[src/rtl/add8_share_arbiter.sv]
// Round-robin arbiter that time-shares a single external 8-bit adder core among NREQ
// requesters. The core sits between a registered operand stage and a registered response stage.
module add8_share_arbiter #(
  parameter int NREQ  = 4,
  parameter int ID_W  = 2,
  parameter int CNT_W = 16
) (
  input  logic                clk,
  input  logic                rst_n,
  input  logic [NREQ-1:0]     req_valid,
  output logic [NREQ-1:0]     req_ready,
  input  logic [NREQ*8-1:0]   req_a,
  input  logic [NREQ*8-1:0]   req_b,
  output logic [7:0]          add_a,
  output logic [7:0]          add_b,
  input  logic [8:0]          add_o,
  output logic                rsp_valid,
  input  logic                rsp_ready,
  output logic [ID_W-1:0]     rsp_id,
  output logic [8:0]          rsp_sum,
  output logic [CNT_W-1:0]    op_count,
  output logic                busy
);

  logic            vld_p1;
  logic [ID_W-1:0] id_p1;
  logic [ID_W-1:0] ptr;
  logic            adv1, adv2;
  logic            grant_vld;
  logic [ID_W-1:0] grant_idx;
  logic [ID_W:0]   scan_sum;
  logic [ID_W-1:0] scan_idx;
  logic [7:0]      sel_a, sel_b;

  function automatic logic [CNT_W-1:0] sat_inc(input logic [CNT_W-1:0] v);
    return (&v) ? v : v + 1'b1;
  endfunction

  assign adv2 = !rsp_valid || rsp_ready;
  assign adv1 = !vld_p1 || adv2;
  assign busy = vld_p1 || rsp_valid;

  // First asserted requester at or after the pointer, wrapping modulo NREQ.
  always_comb begin
    grant_vld = 1'b0;
    grant_idx = '0;
    scan_sum  = '0;
    scan_idx  = '0;
    for (int k = 0; k < NREQ; k++) begin
      scan_sum = {1'b0, ptr} + (ID_W+1)'(k);
      if (scan_sum >= (ID_W+1)'(NREQ))
        scan_sum = scan_sum - (ID_W+1)'(NREQ);
      scan_idx = scan_sum[ID_W-1:0];
      if (!grant_vld && req_valid[scan_idx]) begin
        grant_vld = 1'b1;
        grant_idx = scan_idx;
      end
    end
  end

  always_comb begin
    req_ready = '0;
    if (rst_n && adv1 && grant_vld)
      req_ready[grant_idx] = 1'b1;
  end

  assign sel_a = req_a[{grant_idx, 3'b000} +: 8];
  assign sel_b = req_b[{grant_idx, 3'b000} +: 8];

  always_ff @(posedge clk or negedge rst_n) begin
    if (!rst_n) begin
      vld_p1    <= 1'b0;
      id_p1     <= '0;
      ptr       <= '0;
      add_a     <= '0;
      add_b     <= '0;
      rsp_valid <= 1'b0;
      rsp_id    <= '0;
      rsp_sum   <= '0;
      op_count  <= '0;
    end else begin
      // S1: operand register feeding the adder core
      if (adv1) begin
        if (grant_vld) begin
          add_a  <= sel_a;
          add_b  <= sel_b;
          id_p1  <= grant_idx;
          vld_p1 <= 1'b1;
          if ({1'b0, grant_idx} == (ID_W+1)'(NREQ-1))
            ptr <= '0;
          else
            ptr <= grant_idx + ID_W'(1);
        end else begin
          vld_p1 <= 1'b0;
        end
      end
      // S2: response register capturing the core sum
      if (adv2) begin
        if (vld_p1) begin
          rsp_valid <= 1'b1;
          rsp_sum   <= add_o;
          rsp_id    <= id_p1;
        end else begin
          rsp_valid <= 1'b0;
        end
      end
      if (rsp_valid && rsp_ready)
        op_count <= sat_inc(op_count);
    end
  end

endmodule
[config.mk]
export PLATFORM = ihp-sg13g2
export DESIGN_NAME = add8_share_arbiter
export DESIGN_NICKNAME = d
export VERILOG_FILES = /design/src/rtl/add8_share_arbiter.sv
export SDC_FILE = /design/constraint.sdc
export NUM_CORES = 1
export LEC_CHECK = 0
export BUFFER_PORTS_ARGS = -buffer_cell sg13g2_buf_2
export CAP_MARGIN = 25
export CORE_MARGIN = 24
export CORE_UTILIZATION = 49
export DETAILED_ROUTE_END_ITERATION = 12
export HOLD_SLACK_MARGIN = 0.02
export PLACE_DENSITY = 0.79
export SLEW_MARGIN = 20
export SYNTH_ARGS = -nofsm -noshare
export SYNTH_HDL_FRONTEND = slang
export SYNTH_SLANG_ARGS = --single-unit
[constraint.sdc]
create_clock -name clk -period 1.3 [get_ports clk]
set_input_delay 0.13 -clock clk [delete_from_list [all_inputs] [get_ports clk]]
set_output_delay 0.13 -clock clk [all_outputs]
set_load 0.02 [all_outputs]
Word level (Yosys, flattened, before mapping):

Index checks and enable logic that the tools add are counted.

* flip-flop bits (word level): 49
* latch bits: 0
* RAM bits: 0
* bits in read-only memories: 0
* input port bits: 80
* word-level logic and storage cells: 77
* memories: 0

* add/sub/neg operators: 9
* multiply operators: 0
* divide/modulo/power cells: 0
* order comparisons: 10
* equal/unequal tests: 1
* shift operators: 2
* muxes and demuxes: 26
* bitwise logic cells: 1
* reduce and logical (&&, ||, !) cells: 19

Operators with widths (number)
* $shiftx 32x6->8: 2
* $mux 2: 9
* $add 16x1->16 const B: 1
* $reduce_and 16->1: 1
* $lt 2x3->1 const B: 5
* $mux 1: 11
* $ge 3x3->1 const B: 3
* $bmux 1 s2: 4
* $sub 2x1->2 const B: 4
* $logic_and 1x1->1: 7
* $add 2x2->3 const B: 2
* $reduce_and 2->1: 3
* $logic_not 1->1: 5
* $mux 4: 1
* $add 2x1->3 const B: 1
* $ge 2x3->1 const B: 1
* $logic_or 1x1->1: 3
* $add 2x1->2 const B: 1
* $demux 1 s2: 1
* $eq 2x2->1 const B: 1
* $ge 2x1->1 const B: 1
* $not 1->1: 1

Logic depth before layout (Yosys ltp):

Gate-level depths: netlist (run 1).

* depth in word-level cells: 19
* depth in mapped cells: 8
* depth with buffers taken out: 5

Worst setup path before layout (run 1):

OpenSTA, ideal clock, no wires.

* kind: reg-to-reg
* start: reg op_count[2]
* end: reg op_count[11]
* setup time: 125 ps
* arrival time: 1115 ps
* required time: 1175 ps
* setup slack: 60 ps
* cell stages (with the launch flop): 7
* path buffers: 1
* period minus slack after synthesis: 1240 ps
* cells stage by stage: dfrbpq_1 -> and4_1 -> and4_2 -> and3_1 -> buf_8 -> nand4_1 -> xnor2_1

* word-level cells in the longest chain between the ends: 3
* elaborated cells on any way between the ends: 4
* those cells by class: add/sub: 1; bitwise: 1; reduce/logical: 2

Ends and longest elaborated chain
* start: declaration: RTL line 21 `output logic [CNT_W-1:0] op_count,`
* start signal: assignment: RTL line 108 `op_count <= sat_inc(op_count);`
* parallel branches: the longest is 3 deep, another holds $add 16x1->16

Several ways; the timed one is not identified.
A chain may end at the register's enable or synchronous reset.

Worst setup path after layout (run 1):

* start: reg ptr[1]
* end: reg add_b[2]

* word-level cells in the longest chain between the ends: 15
* elaborated cells on any way between the ends: 39
* those cells by class: add/sub: 7; order compare: 4; shift: 1; mux: 20; reduce/logical: 7

Ends and longest elaborated chain
* start: declaration: RTL line 27 `logic [ID_W-1:0] ptr;`
* start signal: assignment: RTL line 92 `ptr <= grant_idx + ID_W'(1);`
* parallel branches: the longest is 15 deep, another holds $add 2x1->3
* end signal: assignment: RTL line 86 `add_b <= sel_b;`
* end: declaration: RTL line 15 `output logic [7:0] add_b,`

Several ways; the timed one is not identified. The select of a mux whose other input is x is not followed.

==> out/qor.yml, run 1 <==
die_h_um: 147
place_inst: 435
clk_pin_slew_ps: 50
setup.worst_path.start_class: "register"
synthFlopType: "dfrbpq_1"
cts_buffers: 9
final_common_cell: "buf_2"
cp_slowest_cell: "dfrbpq_2"
routabilityCongestion: 0.591
start_util: 0.516
post-route-util: 0.689
outcome: "complete, but fails checks"
seq_area_frac_synth: 0.498
drv_fanout: 0
r2r_slack_ps: -20
ys_seq_elements: 49
cp_slowest_stage_delay_ps: 210
track_usage: 0.0794
fin_tns_setup_ps: -44.3
clock_skew_ps: 4.12
design_area_sq_um: 6440
crit_type: "reg2reg"
drtIter0Drc: 239
htreeDepth: 3
place_area_sq_um: 6070
n_tap_cell: 0
synth_compound_area_frac: 0.144
crit_chain: "nor2b_1 -> o21ai_1 -> buf_1 -> and3_2 -> buf_4 -> buf_2 -> a21oi_1 -> a221oi_1"
clkLatencyLatePin_ps: 230
rsz0062_at_grt: "yes"
area_delta_synth_final_pct: 33.5
place_hpwl_mm: 10.4
avgViaCountPerCell: 5.76
place_ws_ps: 5.28
worstPathRequired_ps: 1390
grt_pass1_wl_mm: 18.8
synth-simple-area-share: 0.198
tightest_slew_ps: 278
synth_nets: 367
most-common-layout-cells: "134 x buf_2, 47 x dfrbpq_1, 37 x buf_1"
p_leak_nw: 222
grt_pass1_vias: 2688
finalCritPeriodShare: 1.01
drt_wl_total_mm: 12.9
antenna_cells: 0
grt_max_degree: 9
num_rows: 25
vias: 2667
arrival_ps: 1400
antenna_found_initial: 0
slew_headroom: 0.889
clock-root-buffer: "buf_4"
drv_slew: 0
avgSynthCellArea_sq_um: 16.8
drc: 0
reg2reg_to: "add_b[2]$_DFFE_PN0P_"
overflow: 0
rr_worst_depth: 8
cp_max_fo: 6
io_buffers: 128
clock.fmax_mhz: 759
synth_cells: 287
setup_viol: 5
core_region_area_sq_um: 9340
netlist_area_sq_um: 4820
cts_tree: "done"
end_kind: "register"
drive_gt1_frac: 0.367
synthMuxAreaShare: 0.0414
ios: 129
cp-endpoint: "add_b[2]$_DFFE_PN0P_"
die_x_um: 147
clock-sinks: 49
hold_path.class: "in2reg"
violations: "setup timing"
nets: 538
synth_comb_area_leader: "simple AND/OR/NAND/NOR gates"
wire_per_inst_um: 27.8
post-route-min-period_ps: 1320
fin_cells: 463
fillers: 464
die-area_sq_um: 21700
ys_warn_count: 1
max-vdd-ir-drop_mv: 8.21
p_per_area_nw_per_um2: 767
r2r-start: "ptr[1]$_DFFE_PN0P_"
hold_buffers: 0
max_cap_viol_count: 0
fin_ws_ps: -16.9
hold_viol_final: 0
detail-route-antenna-nets: 0
clockBufferDepth: 2
yosysUniqueCellTypes: 33
critPathLaunch: "ptr[1]$_DFFE_PN0P_"
synth-xor-area-share: 0.0391
drt_first_pass_iters: 4
critical path, delay by kind of cell, from the launching register on:
kind                   cells  cell delay [ps]
AO/OA/AOI/OAI              3              380
buffers and inverters      3              350
flip-flops                 1              210
AND/OR/NAND/NOR            2              240
repair_timing:
action | 4_1_cts | 5_1_grt
pin swaps | 4 | 13
setup endpoints to repair | 4 | 22
setup buffers | 7 | 5
resized for setup | 6 | 22
state kept, by name, indices dropped and copies added, names as in the netlist:
| name | count |
|---|---|
| id_p1 | 2 |
| vld_p1 | 1 |
| rsp_valid | 1 |
| ptr | 2 |
| rsp_id | 2 |
| rsp_sum | 9 |
| op_count | 16 |
| add_b | 8 |
| add_a | 8 |
area by class of cell:
type	instances	area, sq um	share of cell area
flip-flops and latches	49	2400	0.373
clock buffers	9	131	0.0203
clock inverters	7	38.1	0.00592
repair buffers	180	1660	0.258
multi-input cells	194	2070	0.322
inverters	24	132	0.0206
cell usage after synthesis, types with 2 or more instances:
cell type | instances | share of area
nor2b_1 | 2 | 0.0038
nand3_1 | 4 | 0.0075
and3_1 | 2 | 0.0053
nor2_1 | 25 | 0.038
nand4_1 | 21 | 0.047
nor3_1 | 6 | 0.011
o21ai_1 | 23 | 0.043
mux2_1 | 11 | 0.041
xor2_1 | 4 | 0.012
inv_1 | 24 | 0.027
a21oi_1 | 18 | 0.034
or2_1 | 2 | 0.0038
xnor2_1 | 9 | 0.027
buf_1 | 9 | 0.014
dfrbpq_1 | 49 | 0.50
buf_4 | 3 | 0.0090
nand2_1 | 28 | 0.042
and2_1 | 4 | 0.0075
buf_8 | 5 | 0.024
nand2b_1 | 3 | 0.0056
a21o_1 | 5 | 0.013
buf_2 | 3 | 0.0056
a221oi_1 | 17 | 0.051
metrics by stage:
step / hold WS, ps / power [mW]
3_3_place_gp: 274 / 4.18
2_1_floorplan: 227 / 3.63
5_1_grt: 45.6 / 5.21
4_1_cts: 55.3 / 4.86
3_5_place_dp: 276 / 4.22
6_report: 65.7 / 4.94
kinds of logic after synthesis:
logic type	after synthesis
AO/OA/AOI/OAI	64
buffers and inverters	44
XOR/XNOR	13
AND/OR/NAND/NOR	106
flip-flops	49
multiplexers	11
per-layer routing:
layer | wire, um | global-route usage | vias to the layer above
Metal4 | 566 | 0 | 2
Metal1 | - | - | 1397
Metal2 | 6270 | 0.193 | 1159
Metal5 | 2 | 0 | -
Metal3 | 6010 | 0.131 | 109
worst min-delay path by stage:
stage / start / endpoint / slack [ps] / depth (start not counted)
5_1_grt: req_b[4] / add_b[4]$_DFFE_PN0P_ / 50 / 3
2_1_floorplan: rst_n / add_a[0]$_DFFE_PN0P_ / 230 / 0
6_report: req_b[4] / add_b[4]$_DFFE_PN0P_ / 70 / 3
3_3_place_gp: id_p1[0]$_DFFE_PN0P_ / id_p1[0]$_DFFE_PN0P_ / 270 / 2
4_1_cts: req_b[4] / add_b[4]$_DFFE_PN0P_ / 60 / 3
3_5_place_dp: id_p1[0]$_DFFE_PN0P_ / id_p1[0]$_DFFE_PN0P_ / 280 / 2
power breakdown:
part | switching (mW) | total, mW | internal, mW
Combinational | 0.900 | 1.62 | 0.725
Clock | 0.332 | 0.603 | 0.271
Sequential | 0.165 | 2.71 | 2.55
Total | 1.40 | 4.94 | 3.54
(Power assumes the default switching activity.)
==> run 2, diff against run 1 <==
--- a/config.mk
+++ b/config.mk
@@ -12,6 +12,7 @@
 export DETAILED_ROUTE_END_ITERATION = 12
 export HOLD_SLACK_MARGIN = 0.02
 export PLACE_DENSITY = 0.79
+export SETUP_SLACK_MARGIN = 0.5
 export SLEW_MARGIN = 20
 export SYNTH_ARGS = -nofsm -noshare
 export SYNTH_HDL_FRONTEND = slang
==> out/qor.yml, run 2 (synthesized netlist as in run 1, its figures left out) <==
crit_family: "buffers and inverters"
clock.fmax_mhz: 746  # -1.8%
r2r_slack_ps: -20  # about the same
top_regs: "op_count: 16 flops, rsp_sum: 9 flops"
reg2reg_to: "add_a[4]$_DFFE_PN0P_"
most-common-layout-cells: "139 x buf_2, 49 x buf_1, 35 x buf_8"
overflow: 0  # unchanged
place_hpwl_mm: 10.8  # +4.8%
end_kind: "primary output"
outcome: "complete, but fails checks"
fin_ws_ps: -41.0  # -24.1 ps
post-route-util: 0.825  # +0.136
setup_viol: 5  # unchanged
cp_slowest_stage_delay_ps: 210  # about the same
metal3_length_mm: 6.76  # +12%
n_tap_cell: 0  # unchanged
whs_endpoint: "add_b[7]$_DFFE_PN0P_"
slew_headroom: 0.910  # +0.0207
htreeDepth: 3  # unchanged
clkLatencyLatePin_ps: 240  # about the same
start_util: 0.516  # unchanged
r2r-start: "ptr[1]$_DFFE_PN0P_"
max-vdd-ir-drop_mv: 9.99  # +22%
clockBufferDepth: 2  # unchanged
largest_reg_flops: 16  # unchanged
setup.worst_path.start_class: "register"
io_buffers: 128  # unchanged
fin_tns_setup_ps: -110  # -65.7 ps
core_region_area_sq_um: 9340  # unchanged
clock-root-buffer: "buf_4"
avgViaCountPerCell: 5.85  # +1.5%
detail-route-antenna-nets: 0  # unchanged
p_leak_nw: 182  # -18%
cts_tree: "done"
rr_worst_depth: 7  # -1
drv_fanout: 0  # unchanged
die_h_um: 147  # unchanged
hold_path.class: "in2reg"
final_common_cell: "buf_2"
grt_pass1_wl_mm: 21.2  # +13%
clock-sinks: 49  # unchanged
grt_pass1_vias: 3047  # +13%
crit_type: "reg2out"
num_rows: 25  # unchanged
post-route-min-period_ps: 1340  # +24.1 ps
routabilityCongestion: 0.582  # -1.5%
die_x_um: 147  # unchanged
clk_pin_slew_ps: 60  # about the same
cp_max_fo: 5  # -1
grt_max_degree: 9  # unchanged
cp_slowest_cell: "dfrbpq_2"
drive_gt1_frac: 0.500  # +0.133
antenna_found_initial: 0  # unchanged
ios: 129  # unchanged
antenna_cells: 0  # unchanged
max_cap_viol_count: 0  # unchanged
clock_skew_ps: 10.4  # +6.29 ps
violations: "setup timing"
finalCritPeriodShare: 1.03  # +0.0185
place_ws_ps: 35.6  # +30.3 ps
p_per_area_nw_per_um2: 725  # -5.5%
drv_slew: 0  # unchanged
hold_buffers: 0  # unchanged
die-area_sq_um: 21700  # unchanged
rsz0062_at_grt: "yes"
drt_first_pass_iters: 4  # unchanged
p_total_mw: 5.59  # +13%
hold_slack_ps: 66.5  # +0.774 ps
min_path_cells: 3  # unchanged
crit_buf_inv: 3  # unchanged
crit_chain: "nor2b_1 -> o21ai_1 -> buf_2 -> nand3_1 -> buf_8 -> nor3_2 -> buf_2"
crit_top_cell: "buf_2"
drtIter0Drc: 289  # +21%
hp-start: "req_b[7]"
drt_wl_total_mm: 15.6  # +22%
vias: 3018  # +13%
hold_viol_final: 0  # unchanged
area_delta_synth_final_pct: 59.9
cts_buffers: 9  # unchanged
wire_per_inst_um: 30.3  # +9.1%
metal4RoutedLength_um: 751  # +33%
track_usage: 0.0890  # +0.00960
drc: 0  # unchanged
fillers: 338  # -27%
top_register: "op_count"
nets: 591  # +9.9%
arrival_ps: 1210  # -190 ps
worstPathRequired_ps: 1170  # -220 ps
tightest_slew_ps: 226  # -51.9 ps
metal2Wirelength_mm: 8.12  # +30%
## run 2: cell count changes in the layout (fill, tap and decap cells not counted), sizes merged
cell and delta:
buf +53
## run 2: report_power, final
| group | internal, mW | switching [mW] |
|---|---|---|
| Sequential | 2.56 | 0.170 |
| Clock | 0.272 | 0.366 |
| Combinational | 1.13 | 1.08 |
## run 2: metal layers
metal / track usage / share of wire / up-vias
Metal4: 0 / 0.048 / 0
Metal2: 0.218 / 0.52 / 1396
Metal5: 0 / 0 / -
Metal3: 0.146 / 0.43 / 121
Metal1: - / - / 1501
## run 2: through the flow
step,cells,instance area (sq um)
final,516,7710
after global routing,516,7710
after CTS,495,7000
after detailed placement,440,6250
after global placement,440,6250
after floorplan,287,5160
## run 2: worst max-delay path by stage
stage	startpoint	endpoint	slack (ps)	cells after the start
final	ptr[1]$_DFFE_PN0P_	req_ready[3]	-40	7
after global routing	ptr[1]$_DFFE_PN0P_	req_ready[1]	-110	7
after floorplan	op_count[0]$_DFFE_PN0P_	op_count[11]$_DFFE_PN0P_	100	6
after global placement	ptr[1]$_DFFE_PN0P_	add_a[4]$_DFFE_PN0P_	120	7
after detailed placement	ptr[0]$_DFFE_PN0P_	add_a[7]$_DFFE_PN0P_	40	6
after CTS	ptr[1]$_DFFE_PN0P_	req_ready[3]	-20	7
## run 2: area by class of cell
class | count | area, sq um | share of cell area
timing repair buffer | 233 | 2740 | 0.356
sequential | 49 | 2430 | 0.315
multi-input combinational | 194 | 2240 | 0.290
inverter | 24 | 132 | 0.0172
clock buffer | 9 | 131 | 0.0169
clock inverter | 7 | 38.1 | 0.00494
## run 2: worst reg2reg max path, stage by stage (launching register included)
cell      delay [ps]
dfrbpq_2         210
nor2b_1           80
o21ai_1          140
and3_2           230
buf_2            140
buf_1            130
a21oi_2           80
a221oi_1         160
## run 2: timing repair
| item | in CTS | in global routing |
|---|---|---|
| setup buffers | 39 | 21 |
| resized for setup | 60 | 65 |
| pin swaps | 20 | 17 |
| endpoints found under the setup margin | 52 | 63 |
==> run 3, diff against run 2 <==
--- a/config.mk
+++ b/config.mk
@@ -7,6 +7,7 @@
 export LEC_CHECK = 0
 export BUFFER_PORTS_ARGS = -buffer_cell sg13g2_buf_2
 export CAP_MARGIN = 25
+export CORE_ASPECT_RATIO = 1.5
 export CORE_MARGIN = 24
 export CORE_UTILIZATION = 49
 export DETAILED_ROUTE_END_ITERATION = 12
==> out/qor.yml, run 3 (synthesized netlist as in run 1, its figures left out) <==
post-route-min-period_ps: 1330  # -10.8 ps
n_tap_cell: 0  # unchanged
max_cap_viol_count: 0  # unchanged
tightest_slew_ps: 230  # +4.61 ps
final_common_cell: "buf_2"
place_hpwl_mm: 10.6  # -2.7%
clkLatencyLatePin_ps: 240  # about the same
clock.fmax_mhz: 752  # +0.81%
drt_first_pass_iters: 4  # unchanged
r2r_slack_ps: -30  # about the same
drv_slew: 0  # unchanged
regArea_sq_um: 2430  # -0.15%
fin_ws_ps: -30.2  # +10.8 ps
drtIter0Drc: 285  # -1.4%
clock-sinks: 49  # unchanged
grt_max_degree: 9  # unchanged
hold_path.class: "in2reg"
wire_per_inst_um: 29.0  # -4.2%
detail-route-antenna-nets: 0  # unchanged
cts_buffers: 9  # unchanged
grt_pass1_wl_mm: 20.3  # -4.5%
end_kind: "primary output"
min_path_cells: 3  # unchanged
grt_pass1_vias: 2858  # -6.2%
routabilityCongestion: 0.547  # -6.0%
p_int_mw: 3.91  # -1.6%
die_x_um: 129  # -12%
die-area_sq_um: 21900  # +0.91%
vias: 2905  # -3.7%
slew_headroom: 0.908  # -0.00184
p_switching_mw: 1.55  # -4.1%
core_region_area_sq_um: 9450  # +1.1%
p_sw_frac: 0.284  # -0.00521
arrival_ps: 1200  # about the same
avgViaCountPerCell: 5.79  # -1.1%
io_buffers: 128  # unchanged
drv_fanout: 0  # unchanged
drive_gt1_frac: 0.484  # -0.0159
crit_type: "reg2out"
top_regs: "op_count: 16 flops, rsp_sum: 9 flops"
rsz0062_at_grt: "yes"
worstPathRequired_ps: 1170  # about the same
die_h_um: 170  # +15%
fillers: 411  # +22%
multi_input_area_sq_um: 2220  # -0.57%
outcome: "complete, but fails checks"
p_leak_nw: 196  # +7.6%
top_register: "op_count"
cts_tree: "done"
most-common-layout-cells: "145 x buf_2, 43 x buf_1, 34 x dfrbpq_1"
reg2reg_to: "add_b[7]$_DFFE_PN0P_"
hp-start: "req_a[3]"
clock_skew_ps: 5.27  # -5.14 ps
nets: 577  # -2.4%
track_usage: 0.0849  # -0.00410
hold_viol_final: 0  # unchanged
power.share.clock: 0.114  # about the same
antenna_found_initial: 0  # unchanged
rr_worst_depth: 10  # +3
cp_max_fo: 7  # +2
place_ws_ps: 28.8  # -6.74 ps
clockBufferDepth: 2  # unchanged
pwr-share-comb: 0.386  # -0.011
p_per_area_nw_per_um2: 746  # +2.9%
overflow: 0  # unchanged
r2r-start: "ptr[1]$_DFFE_PN0P_"
hold_slack_ps: 70.3  # +3.85 ps
clk_pin_slew_ps: 50  # about the same
setup_viol: 4  # -1
hold_buffers: 0  # unchanged
p_total_mw: 5.46  # -2.3%
start_util: 0.510  # -0.00575
antenna_cells: 0  # unchanged
finalCritPeriodShare: 1.02  # -0.00833
post-route-util: 0.774  # -0.0509
drt_wl_total_mm: 14.6  # -6.8%
largest_reg_flops: 16  # unchanged
clock-root-buffer: "buf_4"
num_rows: 31  # +24%
ios: 129  # unchanged
drc: 0  # unchanged
violations: "setup timing"
area_delta_synth_final_pct: 51.7
seq_power_share: 0.500  # +0.011
whs_endpoint: "add_a[3]$_DFFE_PN0P_"
setup.worst_path.start_class: "register"
max-vdd-ir-drop_mv: 10.3  # +3.0%
htreeDepth: 3  # unchanged
run 3: cell count changes in the layout (fill, tap and decap cells not counted), sizes merged:
cell	delta
buf	-14
run 3: worst max path at each step:
stage	startpoint	endpoint	cells after the start	slack (ps)
after CTS	ptr[1]$_DFFE_PN0P_	req_ready[1]	7	-2
after global placement	op_count[0]$_DFFE_PN0P_	op_count[11]$_DFFE_PN0P_	5	70
after detailed placement	ptr[1]$_DFFE_PN0P_	add_b[7]$_DFFE_PN0P_	6	30
after floorplan	op_count[0]$_DFFE_PN0P_	op_count[11]$_DFFE_PN0P_	6	100
after global routing	ptr[1]$_DFFE_PN0P_	add_b[7]$_DFFE_PN0P_	10	-100
final	ptr[1]$_DFFE_PN0P_	req_ready[0]	7	-30
run 3: cell type report:
type | instances | share of cell area
Sequential cell | 49 | 0.332
Timing Repair Buffer | 219 | 0.323
Multi-Input combinational cell | 194 | 0.304
Clock buffer | 9 | 0.0179
Inverter | 24 | 0.0179
Clock inverter | 7 | 0.00521
run 3: worst max-delay path, cell delays in order, from the launching register on:
cell and delay, ps:
dfrbpq_2 210, nor2b_2 90, o21ai_1 140, buf_1 100
and3_2 190, buf_8 100, nor3_2 30, buf_2 100
run 3: metrics by stage:
stage / cell area, sq um / setup TNS [ps] / cells
6_report: 7320 / -90.9 / 502
3_5_place_dp: 6210 / 0 / 427
5_1_grt: 7320 / -907 / 502
3_3_place_gp: 6210 / 0 / 427
4_1_cts: 6950 / -1.91 / 487
2_1_floorplan: 5160 / 0 / 287
run 3: what timing repair did:
item,in CTS,in global routing
setup endpoints to repair,52,58
gates resized for setup,46,35
setup buffers,44,15
pin swaps,25,28
run 3: power by group through the flow:
stage,clock network [mW],registers [mW],logic (mW)
2_1_floorplan,0,2.94,0.899
3_3_place_gp,0,2.76,1.57
3_5_place_dp,0,2.77,1.61
4_1_cts,0.626,2.72,1.86
5_1_grt,0.693,2.77,2.26
6_report,0.622,2.73,2.11
run 3: per-layer routing:
| layer | wire length, um | track usage | up-vias | share of wire |
|---|---|---|---|---|
| Metal4 | 644 | 0.000842 | 0 | 0.044 |
| Metal3 | 5760 | 0.118 | 109 | 0.40 |
| Metal2 | 8170 | 0.233 | 1319 | 0.56 |
| Metal5 | 0 | 0 | - | 0 |
| Metal1 | - | - | 1477 | - |
